**src/rtl/display_source_sel_if.sv**
```systemverilog
// Bundle between the display source selector and its environment: key/scan
// controls and source values in, selected index and clamped value out.
interface display_source_sel_if #(
  parameter int N_SRC = 4,
  parameter int SEL_W = 2
);
  logic                 key_n;
  logic                 auto_en;
  logic                 freeze;
  logic [8*N_SRC-1:0]   src_bus;
  logic [SEL_W-1:0]     sel_out;
  logic [7:0]           num_out;
  logic                 ovf;
  logic                 press;

  modport master (
    output key_n, auto_en, freeze, src_bus,
    input  sel_out, num_out, ovf, press
  );

  modport slave (
    input  key_n, auto_en, freeze, src_bus,
    output sel_out, num_out, ovf, press
  );
endinterface

```
**src/rtl/display_source_sel.sv**
```systemverilog
// Picks one of N_SRC debug bytes for the two-digit readout, clamps it to 0..99
// and steps the selection on a debounced key press or a periodic scan tick.
module display_source_sel #(
  parameter int N_SRC           = 4,
  parameter int SEL_W           = 2,
  parameter int DEBOUNCE_CYCLES = 16,
  parameter int SCAN_PERIOD     = 50000000
) (
  input logic                clk,
  input logic                rst_n,
  display_source_sel_if.slave bus
);

  typedef enum logic {RELEASED, PRESSED} db_state_e;

  localparam int DB_W = $clog2(DEBOUNCE_CYCLES + 1);
  localparam int SC_W = $clog2(SCAN_PERIOD);
  localparam logic [DB_W-1:0]  DB_LAST  = DB_W'(DEBOUNCE_CYCLES - 1);
  localparam logic [SC_W-1:0]  SC_LAST  = SC_W'(SCAN_PERIOD - 1);
  localparam logic [SEL_W-1:0] SEL_LAST = SEL_W'(N_SRC - 1);

  logic             sync1_q;
  logic             key_s_q;
  db_state_e        db_state_q;
  logic [DB_W-1:0]  db_cnt_q;
  logic             press_q;
  logic [SC_W-1:0]  scan_q, scan_d;
  logic             scan_tick;
  logic [SEL_W-1:0] sel_q, sel_d;
  logic [7:0]       src_val;
  logic [7:0]       num_q, num_d;
  logic             ovf_q, ovf_d;

  // Two-flop synchronizer; idles high so a held key is not seen out of reset.
  // NOTE: sequential state uses <= so every flop samples pre-edge values.
  always_ff @(posedge clk) begin
    if (!rst_n) begin
      sync1_q <= 1'b1;
      key_s_q <= 1'b1;
    end else begin
      sync1_q <= bus.key_n;
      key_s_q <= sync1_q;
    end
  end

  // Debouncer: a level is accepted after DEBOUNCE_CYCLES consecutive samples.
  always_ff @(posedge clk) begin
    if (!rst_n) begin
      db_state_q <= RELEASED;
      db_cnt_q   <= '0;
      press_q    <= 1'b0;
    end else begin
      press_q <= 1'b0;
      unique case (db_state_q)
        RELEASED: begin
          if (key_s_q) begin
            db_cnt_q <= '0;
          end else if (db_cnt_q == DB_LAST) begin
            db_state_q <= PRESSED;
            db_cnt_q   <= '0;
            press_q    <= 1'b1;
          end else begin
            db_cnt_q <= db_cnt_q + DB_W'(1);
          end
        end
        PRESSED: begin
          if (!key_s_q) begin
            db_cnt_q <= '0;
          end else if (db_cnt_q == DB_LAST) begin
            db_state_q <= RELEASED;
            db_cnt_q   <= '0;
          end else begin
            db_cnt_q <= db_cnt_q + DB_W'(1);
          end
        end
      endcase
    end
  end

  // NOTE: every always_comb output gets a default first, so no latch is inferred.
  always_comb begin
    scan_tick = bus.auto_en && (scan_q == SC_LAST);
    scan_d    = scan_q + SC_W'(1);
    if (!bus.auto_en || press_q || scan_tick) scan_d = '0;

    // A forced out-of-range index also wraps to 0 on the next step.
    sel_d = sel_q;
    if (press_q || scan_tick) sel_d = (sel_q >= SEL_LAST) ? '0 : sel_q + SEL_W'(1);

    src_val = '0;
    for (int k = 0; k < N_SRC; k++) begin
      if (sel_q == SEL_W'(k)) src_val = bus.src_bus[8*k +: 8];
    end

    num_d = num_q;
    ovf_d = ovf_q;
    if (!bus.freeze) begin
      ovf_d = (src_val > 8'd99);
      num_d = ovf_d ? 8'd99 : src_val;
    end
  end

  always_ff @(posedge clk) begin
    if (!rst_n) begin
      scan_q <= '0;
      sel_q  <= '0;
      num_q  <= '0;
      ovf_q  <= 1'b0;
    end else begin
      scan_q <= scan_d;
      sel_q  <= sel_d;
      num_q  <= num_d;
      ovf_q  <= ovf_d;
    end
  end

  assign bus.sel_out = sel_q;
  assign bus.num_out = num_q;
  assign bus.ovf     = ovf_q;
  assign bus.press   = press_q;

endmodule

```
**src/flat_wrapper.sv**
```systemverilog
// flat-port wrapper written by rule: the top's interface ports become plain ports
module display_source_sel_flat 
#(
  parameter int N_SRC           = 4,
  parameter int SEL_W           = 2,
  parameter int DEBOUNCE_CYCLES = 16,
  parameter int SCAN_PERIOD     = 50000000
)
  (clk, rst_n, bus_key_n, bus_auto_en, bus_freeze, bus_src_bus, bus_sel_out, bus_num_out, bus_ovf, bus_press);
  display_source_sel_if #(.N_SRC(N_SRC), .SEL_W(SEL_W)) bus_i ();
  input logic clk;
  input logic rst_n;
  input wire logic [$bits(bus_i.key_n)-1:0] bus_key_n;
  input wire logic [$bits(bus_i.auto_en)-1:0] bus_auto_en;
  input wire logic [$bits(bus_i.freeze)-1:0] bus_freeze;
  input wire logic [$bits(bus_i.src_bus)-1:0] bus_src_bus;
  output wire logic [$bits(bus_i.sel_out)-1:0] bus_sel_out;
  output wire logic [$bits(bus_i.num_out)-1:0] bus_num_out;
  output wire logic [$bits(bus_i.ovf)-1:0] bus_ovf;
  output wire logic [$bits(bus_i.press)-1:0] bus_press;
  assign bus_i.key_n = bus_key_n;
  assign bus_i.auto_en = bus_auto_en;
  assign bus_i.freeze = bus_freeze;
  assign bus_i.src_bus = bus_src_bus;
  assign bus_sel_out = bus_i.sel_out;
  assign bus_num_out = bus_i.num_out;
  assign bus_ovf = bus_i.ovf;
  assign bus_press = bus_i.press;
  display_source_sel #(.N_SRC(N_SRC), .SEL_W(SEL_W), .DEBOUNCE_CYCLES(DEBOUNCE_CYCLES), .SCAN_PERIOD(SCAN_PERIOD)) u_core (.clk(clk), .rst_n(rst_n), .bus(bus_i));
endmodule
```
**config.mk**
```make
export PLATFORM = ihp-sg13g2
export DESIGN_NAME = display_source_sel_flat
export DESIGN_NICKNAME = d
export VERILOG_FILES = /design/src/rtl/display_source_sel_if.sv /design/src/rtl/display_source_sel.sv /design/src/flat_wrapper.sv
export SDC_FILE = /design/constraint.sdc
export NUM_CORES = 1
export LEC_CHECK = 0
export ABC_AREA = 0
export BUFFER_PORTS_ARGS = -buffer_cell sg13g2_buf_1
export CORE_MARGIN = 20
export CORE_UTILIZATION = 57
export CTS_BUF_LIST = sg13g2_buf_4
export DETAILED_ROUTE_END_ITERATION = 10
export GPL_ROUTABILITY_DRIVEN = 0
export PLACE_DENSITY = 0.91
export SLEW_MARGIN = 15
export SYNTH_ARGS = -nofsm -noshare
export SYNTH_HDL_FRONTEND = slang
export SYNTH_SLANG_ARGS = --single-unit
```
**constraint.sdc**
```tcl
create_clock -name clk -period 1.82 [get_ports clk]
set_clock_uncertainty 0.1 [all_clocks]
set_input_delay 0.182 -clock clk [delete_from_list [all_inputs] [get_ports clk]]
set_output_delay 0.182 -clock clk [all_outputs]
set_load 0.01 [all_outputs]
```
==> results.txt, run 1 <==
Critical path class: reg2reg
Reg power frac: 0.742
Ys Warns: 1
Initial antenna violation count: 0
# diodes: 0
Num tapcells: 0
Setup TNS: 0 ns
Reg2Reg Depth: 6
CTS clk-pin slew, worst paths: 0.05 ns
CP endpoint kind: flop
Logic pwr share: 0.043
Cell Pwr Density: 358 nW/um^2
Placed instance area: 4920 um^2
Overall Global Routing Usage: 0.0648
Post-route minimum period: 1.58 ns
R2R Path Start: u_core.scan_q[0]
Total placed cells including tap cells: 326
Relative slew slack: 0.866
Most frequent cells in the layout: 58 x buf_1, 45 x dfrbpq_1, 45 x tiehi
Fillers: 315
Io pins: 49
CTS resizes: 0
CTS root buffer: buf_4
Pint: 1.57 mW
Via density: 5.31
Latest clock arrival within the worst-skew pair: 0.23 ns
Via count: 1,800
Post-DP HPWL: 6.09 mm
WL final: 7.46 mm
Net Sw Power: 256 uW
Htree depth: 3
Final setup fails: 0
Seq cells post-synth: 45
Routed length per instance: 22.0 um
R2R setup slack: 0.24 ns
Post-Synthesis Cells: 236
Clock network power share: 0.215
Outcome: finished clean
Pins over their fanout limit: 0
Synth cell types: 32
CP startpoint: u_core.scan_q[0]
Cts bufs inserted: 9
Chip Height: 127 um
CP max FO: 7
Total core area: 7220 um^2
Global route overflow: 0
Max cap viols: 0
Metal4 wire len: 248 um
CP endpoint: u_core.scan_q[21]
Share of Yosys cell area claimed by the top area cell type: 0.509
Largest cells by area after synthesis: dfrbpq_1 51%, mux4_1 7.0%, xnor2_1 6.4%
Hold_buf cts: 1
Worst hold path class: in2reg
Buffers on Ports: 47
Share of cells above drive strength 1: 0.0619
Fin. max-slew vios: 0
Initial core utilization: 0.600
Peak supply drop: 1670 uV
Sw Ratio: 0.141
Tcrit/Tclk final: 0.871
Final nets: 375
ANT nets after route: 0
WL Metal2: 4.61 mm
TritonRoute pass-1 iters: 4
Yosys top cell by area: dfrbpq_1
Metal3 WL post-DR: 2.60 mm
Die Area: 16,200 um^2
CTS Buffer Depth: 2
P_leak: 159 nW
Fmax: 631 MHz
Tightest Pin Transition: 0.336 ns
Syn_area_per_cell: 18.4 um^2
Kind of start point of the critical path: flop
Die Wd: 127 um
Post-layout instance area: 5090 um^2
Register area share after synthesis: 0.509
Initial drt markers: 97
Non-Filler Instances: 339
P&R area growth vs syn: 17.4%
WP data required: 1.83 ns
Drt drc: 0
Pin count of the biggest net entering global routing: 9
CTS tree: done
Final Hold Fails: 0
Clk sink count: 45
Worst reg2reg endpoint: u_core.scan_q[21]
Most common cell after layout, fill and taps aside: buf_1
Unrepaired setup endpoints after global routing: false
First-pass GRT wire length: 11.4 mm
Number of global-route vias before repair: 1,786
Row Count: 22
Setup Buffers After CTS: 0
Crit path arrival time: 1.59 ns
Mapped Area: 4330 um^2
## cell families (layout without fill, tap and decap cells)
group	after synthesis	after routing	share of synthesized area
other cells	2	46	0.00335
simple gates	114	114	0.244
xor+xnor	25	25	0.0837
compound gates	20	20	0.0431
mux	8	8	0.0703
buf+inv	22	81	0.0473
flops	45	45	0.509
## worst min path at each step
stage	startpoint	to	slack (ns)	cells past startpoint
after CTS	rst_n	u_core.bus.num_out[4]	0.07	2
after floorplan	u_core.db_cnt_q[4]	u_core.db_cnt_q[4]	0.15	2
after detailed placement	u_core.db_cnt_q[4]	u_core.db_cnt_q[4]	0.16	2
after global routing	rst_n	u_core.bus.num_out[4]	0.08	2
final	rst_n	u_core.bus.num_out[4]	0.09	2
after global placement	u_core.db_cnt_q[4]	u_core.db_cnt_q[4]	0.16	2
## through the flow
stage	util	total power [mW]	hold slack, ns	setup slack (ns)
floorplan	-	1.42	0.150	0.504
global placement	0.682	1.44	0.160	0.306
detailed placement	0.682	1.44	0.164	0.233
CTS	0.704	1.83	0.0735	0.223
global route	0.704	1.87	0.0757	0.0958
finish	0.704	1.82	0.0863	0.235
## routing by layer
metal | up-vias | share of wire | global-route usage
Metal3 | 32 | 0.35 | 0.0834
Metal4 | 0 | 0.033 | 0
Metal5 | - | 0 | 0
Metal1 | 1008 | - | -
Metal2 | 760 | 0.62 | 0.190
## power groups by stage
stage | combinational, mW | clock (mW) | sequential (mW)
floorplan | 0.0483 | 0 | 1.37
global placement | 0.0723 | 0 | 1.37
detailed placement | 0.0753 | 0 | 1.37
CTS | 0.0769 | 0.401 | 1.35
global route | 0.0877 | 0.435 | 1.35
finish | 0.0789 | 0.391 | 1.35
## cells in the mapped netlist
cell type  instances
nor4_2             1
and4_1             2
buf_2              1
buf_16             1
nor4_1             5
or2_1              2
buf_4              1
nor2_1            30
dfrbpq_1          45
mux4_1             8
nand2b_1           2
buf_1              8
inv_1             10
and3_1             3
a21oi_1           10
and4_2             1
a22oi_1            3
xor2_1             6
nor3_1            13
and2_1             5
tielo              1
nand3_1            9
nand2_1           14
buf_8              1
nand4_1            6
xnor2_1           19
o21ai_1            7
tiehi              1
nor2b_1            5
nor2_2            10
nand3b_1           3
or3_1              3
## area by class of cell
| cell class | count | area [um^2] | share of cell area |
|---|---|---|---|
| Clock inverter | 3 | 16.3 | 0.00321 |
| Clock buffer | 9 | 131 | 0.0257 |
| Tie cell | 46 | 334 | 0.0656 |
| Timing Repair Buffer | 59 | 437 | 0.0859 |
| Multi-Input combinational cell | 167 | 1910 | 0.376 |
| Inverter | 10 | 54.4 | 0.0107 |
| Sequential cell | 45 | 2200 | 0.433 |
## critical path, stage by stage (launching register included)
cell,delay (ns)
dfrbpq_1,0.23
and4_2,0.23
nand3_1,0.13
nor4_2,0.25
or2_1,0.25
buf_1,0.20
nor2_2,0.06
## flip-flops by register name, summed over array words and instances, names as in the netlist
signal and cells:
u_core.db_cnt_q 5, u_core.db_state_q 1, u_core.bus.num_out 7, u_core.key_s_q 1, u_core.sync1_q 1, u_core.bus.sel_out 2
u_core.scan_q 26, u_core.bus.ovf 1, u_core.bus.press 1
(Power assumes the default switching activity.)
==> run 2: changes to the inputs <==
--- a/config.mk
+++ b/config.mk
@@ -14,4 +14,5 @@
 export GPL_ROUTABILITY_DRIVEN = 0
 export PLACE_DENSITY = 0.91
+export SETUP_SLACK_MARGIN = 0.5
 export SLEW_MARGIN = 15
 export SYNTH_ARGS = -nofsm -noshare
--- a/constraint.sdc
+++ b/constraint.sdc
@@ -3,3 +3,3 @@
 set_input_delay 0.182 -clock clk [delete_from_list [all_inputs] [get_ports clk]]
 set_output_delay 0.182 -clock clk [all_outputs]
-set_load 0.01 [all_outputs]
+set_load 0.02 [all_outputs]
==> run 2 against run 1 <==
Effect of this change:
- sequential share of layout area is 1.6 points lower
- hold slack improved by 0.0034 ns
- critical endpoint is now u_core.bus.sel_out[0]
- final area rose by 4.5%
- largest cell class unchanged
- sequential power hardly changed
- clock-buffer cell count unchanged
- flip-flop and latch count stayed put
- total power rose by 0.68%
==> results.txt, run 2 (same netlist as run 1, synthesis figures left out) <==
Reg2Reg Depth: 7 (+1)
Row Count: 22 (unchanged)
Buffers on Ports: 47 (unchanged)
Pins over their fanout limit: 0 (unchanged)
Setup TNS: 0 ns (unchanged)
Global route overflow: 0 (unchanged)
TritonRoute pass-1 iters: 4 (unchanged)
Critical path class: reg2reg
Routed length per instance: 23.7 um (+7.6%)
Clk sink count: 45 (unchanged)
Crit path arrival time: 1.37 ns (-0.22 ns)
Reg with most FFs: u_core.scan_q
CTS Buffer Depth: 2 (unchanged)
Final setup fails: 0 (unchanged)
CP max FO: 5 (-2)
Pwr Total: 1.83 mW (+0.68%)
Most frequent cells in the layout: 67 x buf_1, 45 x tiehi, 36 x dfrbpq_1
Hold Path Stages: 3 (+1)
Worst reg2reg endpoint: u_core.bus.sel_out[0]
Tcrit/Tclk final: 0.748 (-0.123)
Fin util: 0.736 (+0.0316)
Initial core utilization: 0.600 (unchanged)
Htree depth: 3 (unchanged)
Via density: 5.67 (+6.8%)
Io pins: 49 (unchanged)
Die Wd: 127 um (unchanged)
P&R area growth vs syn: 22.6%
Die Area: 16,200 um^2 (unchanged)
Outcome: finished clean
Kind of start point of the critical path: flop
R2R Path Start: u_core.scan_q[16]
Post-route minimum period: 1.36 ns (-0.223 ns)
CP endpoint kind: flop
Hold worst-path end: u_core.bus.num_out[1]
Cell Pwr Density: 345 nW/um^2 (-3.6%)
Via count: 2,024 (+12%)
WP data required: 1.83 ns (about the same)
Num tapcells: 0 (unchanged)
Total core area: 7220 um^2 (unchanged)
Fmax: 734 MHz (+16%)
WL final: 8.45 mm (+13%)
Worst hold path class: in2reg
P_leak: 148 nW (-6.9%)
Number of global-route vias before repair: 1,825 (+2.2%)
Cts bufs inserted: 9 (unchanged)
Tightest Pin Transition: 0.228 ns (-0.109 ns)
HP Start: bus_freeze
Initial antenna violation count: 0 (unchanged)
Fin. max-slew vios: 0 (unchanged)
Share of cells above drive strength 1: 0.123 (+0.0613)
CTS root buffer: buf_4
Most common cell after layout, fill and taps aside: buf_1
Relative slew slack: 0.909 (+0.0434)
Final Hold Fails: 0 (unchanged)
ANT nets after route: 0 (unchanged)
Max FFs per register: 26 (unchanged)
# diodes: 0 (unchanged)
Initial drt markers: 150 (+55%)
Final nets: 393 (+4.8%)
Peak supply drop: 5560 uV (+230%)
CTS clk-pin slew, worst paths: 0.05 ns (about the same)
Drt drc: 0 (unchanged)
Post-DP HPWL: 6.09 mm (unchanged)
CTS tree: done
Unrepaired setup endpoints after global routing: true
R2R setup slack: 0.46 ns (+0.22 ns)
Pin count of the biggest net entering global routing: 9 (unchanged)
Max cap viols: 0 (unchanged)
First-pass GRT wire length: 11.7 mm (+2.2%)
Latest clock arrival within the worst-skew pair: 0.23 ns (about the same)
Chip Height: 127 um (unchanged)
Overall Global Routing Usage: 0.0664 (+0.00159)
==> run 2: through the flow <==
stage	hold slack (ns)	cell area [um^2]	worst slack [ns]	cells
after floorplan	0.150	4650	0.504	280
after global placement	0.160	4920	0.306	326
after detailed placement	0.164	4920	0.233	326
after CTS	0.0735	5180	0.499	349
after global routing	0.0729	5320	0.376	357
final	0.0896	5320	0.458	357
==> run 2: worst max path at each step <==
stage	start	end	slack, ns	depth (start not counted)
after floorplan	u_core.scan_q[0]	u_core.scan_q[25]	0.50	8
after global placement	u_core.scan_q[12]	u_core.scan_q[2]	0.31	6
after detailed placement	u_core.scan_q[0]	u_core.scan_q[2]	0.23	6
after CTS	u_core.scan_q[16]	u_core.bus.sel_out[0]	0.50	6
after global routing	u_core.scan_q[1]	u_core.scan_q[22]	0.38	6
final	u_core.scan_q[16]	u_core.bus.sel_out[0]	0.46	7
==> run 2: critical path, stage by stage (launching register included) <==
cell and delay, ns:
dfrbpq_1 0.23, nor4_2 0.16, nand4_1 0.17, buf_1 0.12
nor4_2 0.12, buf_2 0.14, or3_1 0.09, and3_1 0.12
==> run 2: power breakdown <==
part,internal (mW),switching (mW),total [mW]
clock,0.186,0.206,0.393
combinational,0.0364,0.0518,0.0882
sequential,1.35,0.00561,1.35
==> run 2: area by class of cell <==
class	count	area, um^2
Timing Repair Buffer	77	611
Inverter	10	54.4
Clock inverter	3	16.3
Multi-Input combinational cell	167	1950
Clock buffer	9	131
Sequential cell	45	2220
Fill cell	300	1910
Tie cell	46	334
==> run 2: routing by layer <==
metal   GRT usage  vias up  wire, um
Metal5          0        -        36
Metal4    0.00414        3       836
Metal3     0.0836      114      2660
Metal2      0.193      863      4920
Metal1          -     1044         -
==> run 2: timing repair <==
item	CTS	global route
resized for setup	7	17
hold buffers	1	0
setup buffers	10	8
pin swaps	4	6
endpoints found under the setup margin	23	23
hold endpoints to repair	1	0
==> run 3: changes to the inputs <==
- ABC_AREA: 0 -> 1
- CORE_ASPECT_RATIO: not set -> 0.5
- CORE_UTILIZATION: 57 -> 51
- PLACE_DENSITY: 0.91 -> 0.87
- clock period: 1.82 -> 1.1 ns (I/O delays scaled with it)
==> run 3 against run 2 <==
Effect of this change:
- the run now ends with negative setup slack unresolved
- clock power rose by 100%
- register-to-register slack got worse by 1.1 ns
- sequential power grew 67%
- global-route usage grew 4.4 points
- largest power group unchanged
- final area is 30% higher
==> results.txt, run 3 <==
Failing checks: negative setup slack
Pin count of the biggest net entering global routing: 9 (unchanged)
Peak supply drop: 8000 uV (+44%)
Final Hold Fails: 0 (unchanged)
Clk sink count: 45 (unchanged)
Die Area: 17,500 um^2 (+8.3%)
Sequential cell area: 2240 um^2 (+0.90%)
WL final: 18.5 mm (+120%)
CTS tree: done
R2R setup slack: -0.64 ns (-1.10 ns)
Pins over their fanout limit: 0 (unchanged)
Share of cells above drive strength 1: 0.286 (+0.163)
GR Util Metal4: 0.0338 (+0.0297)
Chip Height: 104 um (-18%)
Syn_area_per_cell: 15.0 um^2 (-18%)
First-pass GRT wire length: 21.5 mm (+84%)
Fmax: 574 MHz (-22%)
ANT nets after route: 0 (unchanged)
Row Count: 16 (-27%)
P&R area growth vs syn: 64.8%
Initial core utilization: 0.544 (-0.0562)
Via density: 6.76 (+19%)
Unrepaired setup endpoints after global routing: true
Die Wd: 168 um (+32%)
Synth cell types: 29 (-9.4%)
Mapped Area: 4200 um^2 (-3.1%)
GRT Metal3 Usage: 0.135 (+0.0510)
Global route overflow: 0 (unchanged)
Most frequent cells in the layout: 161 x buf_1, 45 x tiehi, 40 x inv_1
Crit path arrival time: 1.76 ns (+0.39 ns)
Cts bufs inserted: 9 (unchanged)
Htree depth: 3 (unchanged)
Seq cells post-synth: 45 (unchanged)
Grt peak-use layer: Metal2
Io pins: 49 (unchanged)
Num tapcells: 0 (unchanged)
CP endpoint kind: flop
Drt drc: 0 (unchanged)
Initial antenna violation count: 0 (unchanged)
Outcome: finished, violations left
Kind of start point of the critical path: flop
Worst Slack Setup Final: -0.642 ns (-1.10 ns)
WP data required: 1.12 ns (-0.71 ns)
Ys Warns: 1 (unchanged)
Post-DP HPWL: 7.07 mm (+16%)
Fillers: 158 (-47%)
TritonRoute pass-1 iters: 5 (+1)
# diodes: 0 (unchanged)
GRT Metal2 Usage: 0.302 (+0.109)
Relative slew slack: 0.901 (-0.00836)
Reg with most FFs: u_core.scan_q
P_leak: 127 nW (-14%)
Largest cells by area after synthesis: dfrbpq_1 53%, nand2_1 6.6%, nor2_1 5.4%
Initial drt markers: 644 (+330%)
Most common cell after layout, fill and taps aside: buf_1
Cell Pwr Density: 479 nW/um^2 (+39%)
Setup TNS: -15.62 ns (-15.62 ns)
Max cap viols: 0 (unchanged)
Final setup fails: 36 (+36)
Multi-input gate area: 1980 um^2 (+1.7%)
Post-route minimum period: 1.74 ns (+0.380 ns)
Hold_ws: 0.0132 ns (-0.0764 ns)
Final nets: 570 (+45%)
CTS Buffer Depth: 2 (unchanged)
Critical path class: reg2reg
Worst hold path class: in2reg
Number of global-route vias before repair: 3,102 (+70%)
Tcrit/Tclk final: 1.58 (+0.835)
Fin. max-slew vios: 0 (unchanged)
CP max FO: 3 (-2)
Latest clock arrival within the worst-skew pair: 0.26 ns (+0.03 ns)
Most common cell in the netlist: dfrbpq_1
Overall Global Routing Usage: 0.111 (+0.0442)
Buffers on Ports: 47 (unchanged)
Via count: 3,638 (+80%)
Pre-CTS setup slack: -0.319 ns (-0.552 ns)
Top cells by count, synth: 45 x dfrbpq_1, 40 x inv_1, 38 x nand2_1
Tightest Pin Transition: 0.248 ns (+0.0210 ns)
Yosys top cell by area: dfrbpq_1
Register area share after synthesis: 0.525 (+0.0165)
CTS clk-pin slew, worst paths: 0.05 ns (about the same)
CTS root buffer: buf_4
Max FFs per register: 26 (unchanged)
Share of Yosys cell area claimed by the top area cell type: 0.525 (+0.0165)
Post-Synthesis Cells: 280 (+19%)
Synth Flop Type: dfrbpq_1
Total core area: 7720 um^2 (+6.9%)
Routed length per instance: 34.4 um (+45%)
==> run 3: cell count changes after synthesis, sizes merged, moves of 4 or more <==
cell | before | now
inv | 10 | 43
nand2 | 14 | 41
xnor2 | 19 | 2
a21oi | 10 | 23
o21ai | 7 | 16
mux4 | 8 | 0
nor3 | 13 | 21
buf | 12 | 5
nor2 | 40 | 33
a22oi | 3 | 9
xor2 | 6 | 1
nand2b | 2 | 6
==> run 3: power breakdown <==
part,switching [mW],total (mW),internal [mW]
Sequential,0.0162,2.25,2.23
Combinational,0.153,0.275,0.122
Clock,0.472,0.794,0.322
Total,0.642,3.32,2.67
==> run 3: final cells by class <==
type	instances	area share
Multi-Input combinational cell	185	0.286
Clock inverter	7	0.00551
Tie cell	46	0.0483
Timing Repair Buffer	203	0.279
Inverter	43	0.0380
Sequential cell	45	0.324
Clock buffer	9	0.0189
==> run 3: timing repair <==
action,CTS,global route
hold endpoints to repair,4,0
pin swaps,26,24
resized for setup,78,41
setup buffers,50,26
setup endpoints to repair,54,55
hold buffers,1,0
==> run 3: cells by family after synthesis <==
group,count (synthesis),synth area share
simple gates,133,0.277
buf+inv,48,0.0735
compound gates,49,0.111
other cells,2,0.00346
xor+xnor,3,0.0104
flops,45,0.525
==> run 3: per-layer routing <==
| layer | vias to the layer above | routed length (um) |
|---|---|---|
| Metal1 | 1418 | - |
| Metal2 | 1634 | 7350 |
| Metal3 | 564 | 6720 |
| Metal4 | 22 | 4360 |
| Metal5 | - | 98 |
==> run 3: final timing paths <==
| path | depth (start not counted) | startpoint | endpoint |
|---|---|---|---|
| setup / recovery | 11 | u_core.scan_q[1] | u_core.scan_q[25] |
| setup reg to reg | 11 | u_core.scan_q[1] | u_core.scan_q[25] |
| hold reg to reg | 2 | u_core.db_cnt_q[2] | u_core.db_cnt_q[2] |
| hold / removal | 3 | bus_freeze | u_core.bus.num_out[4] |
==> run 3: critical path: stages (launching register included) <==
cell and delay, ns:
dfrbpq_2 0.20, nand2_2 0.07, nor3_2 0.10, nand3_1 0.17
nor3_2 0.18, buf_1 0.11, nand3_1 0.14, nor2_1 0.13
nand3_1 0.13, nand2_1 0.09, nand2_1 0.10, nor2_2 0.09
==> run 3: through the flow <==
step / area [um^2] / total power [mW] / util / std cells
6_report: 6920 / 3.32 / 0.896 / 538
3_3_place_gp: 5520 / 2.41 / 0.715 / 445
5_1_grt: 6920 / 3.37 / 0.896 / 538
3_5_place_dp: 5520 / 2.42 / 0.715 / 445
4_1_cts: 6510 / 3.17 / 0.843 / 512
2_1_floorplan: 4630 / 2.35 / - / 324
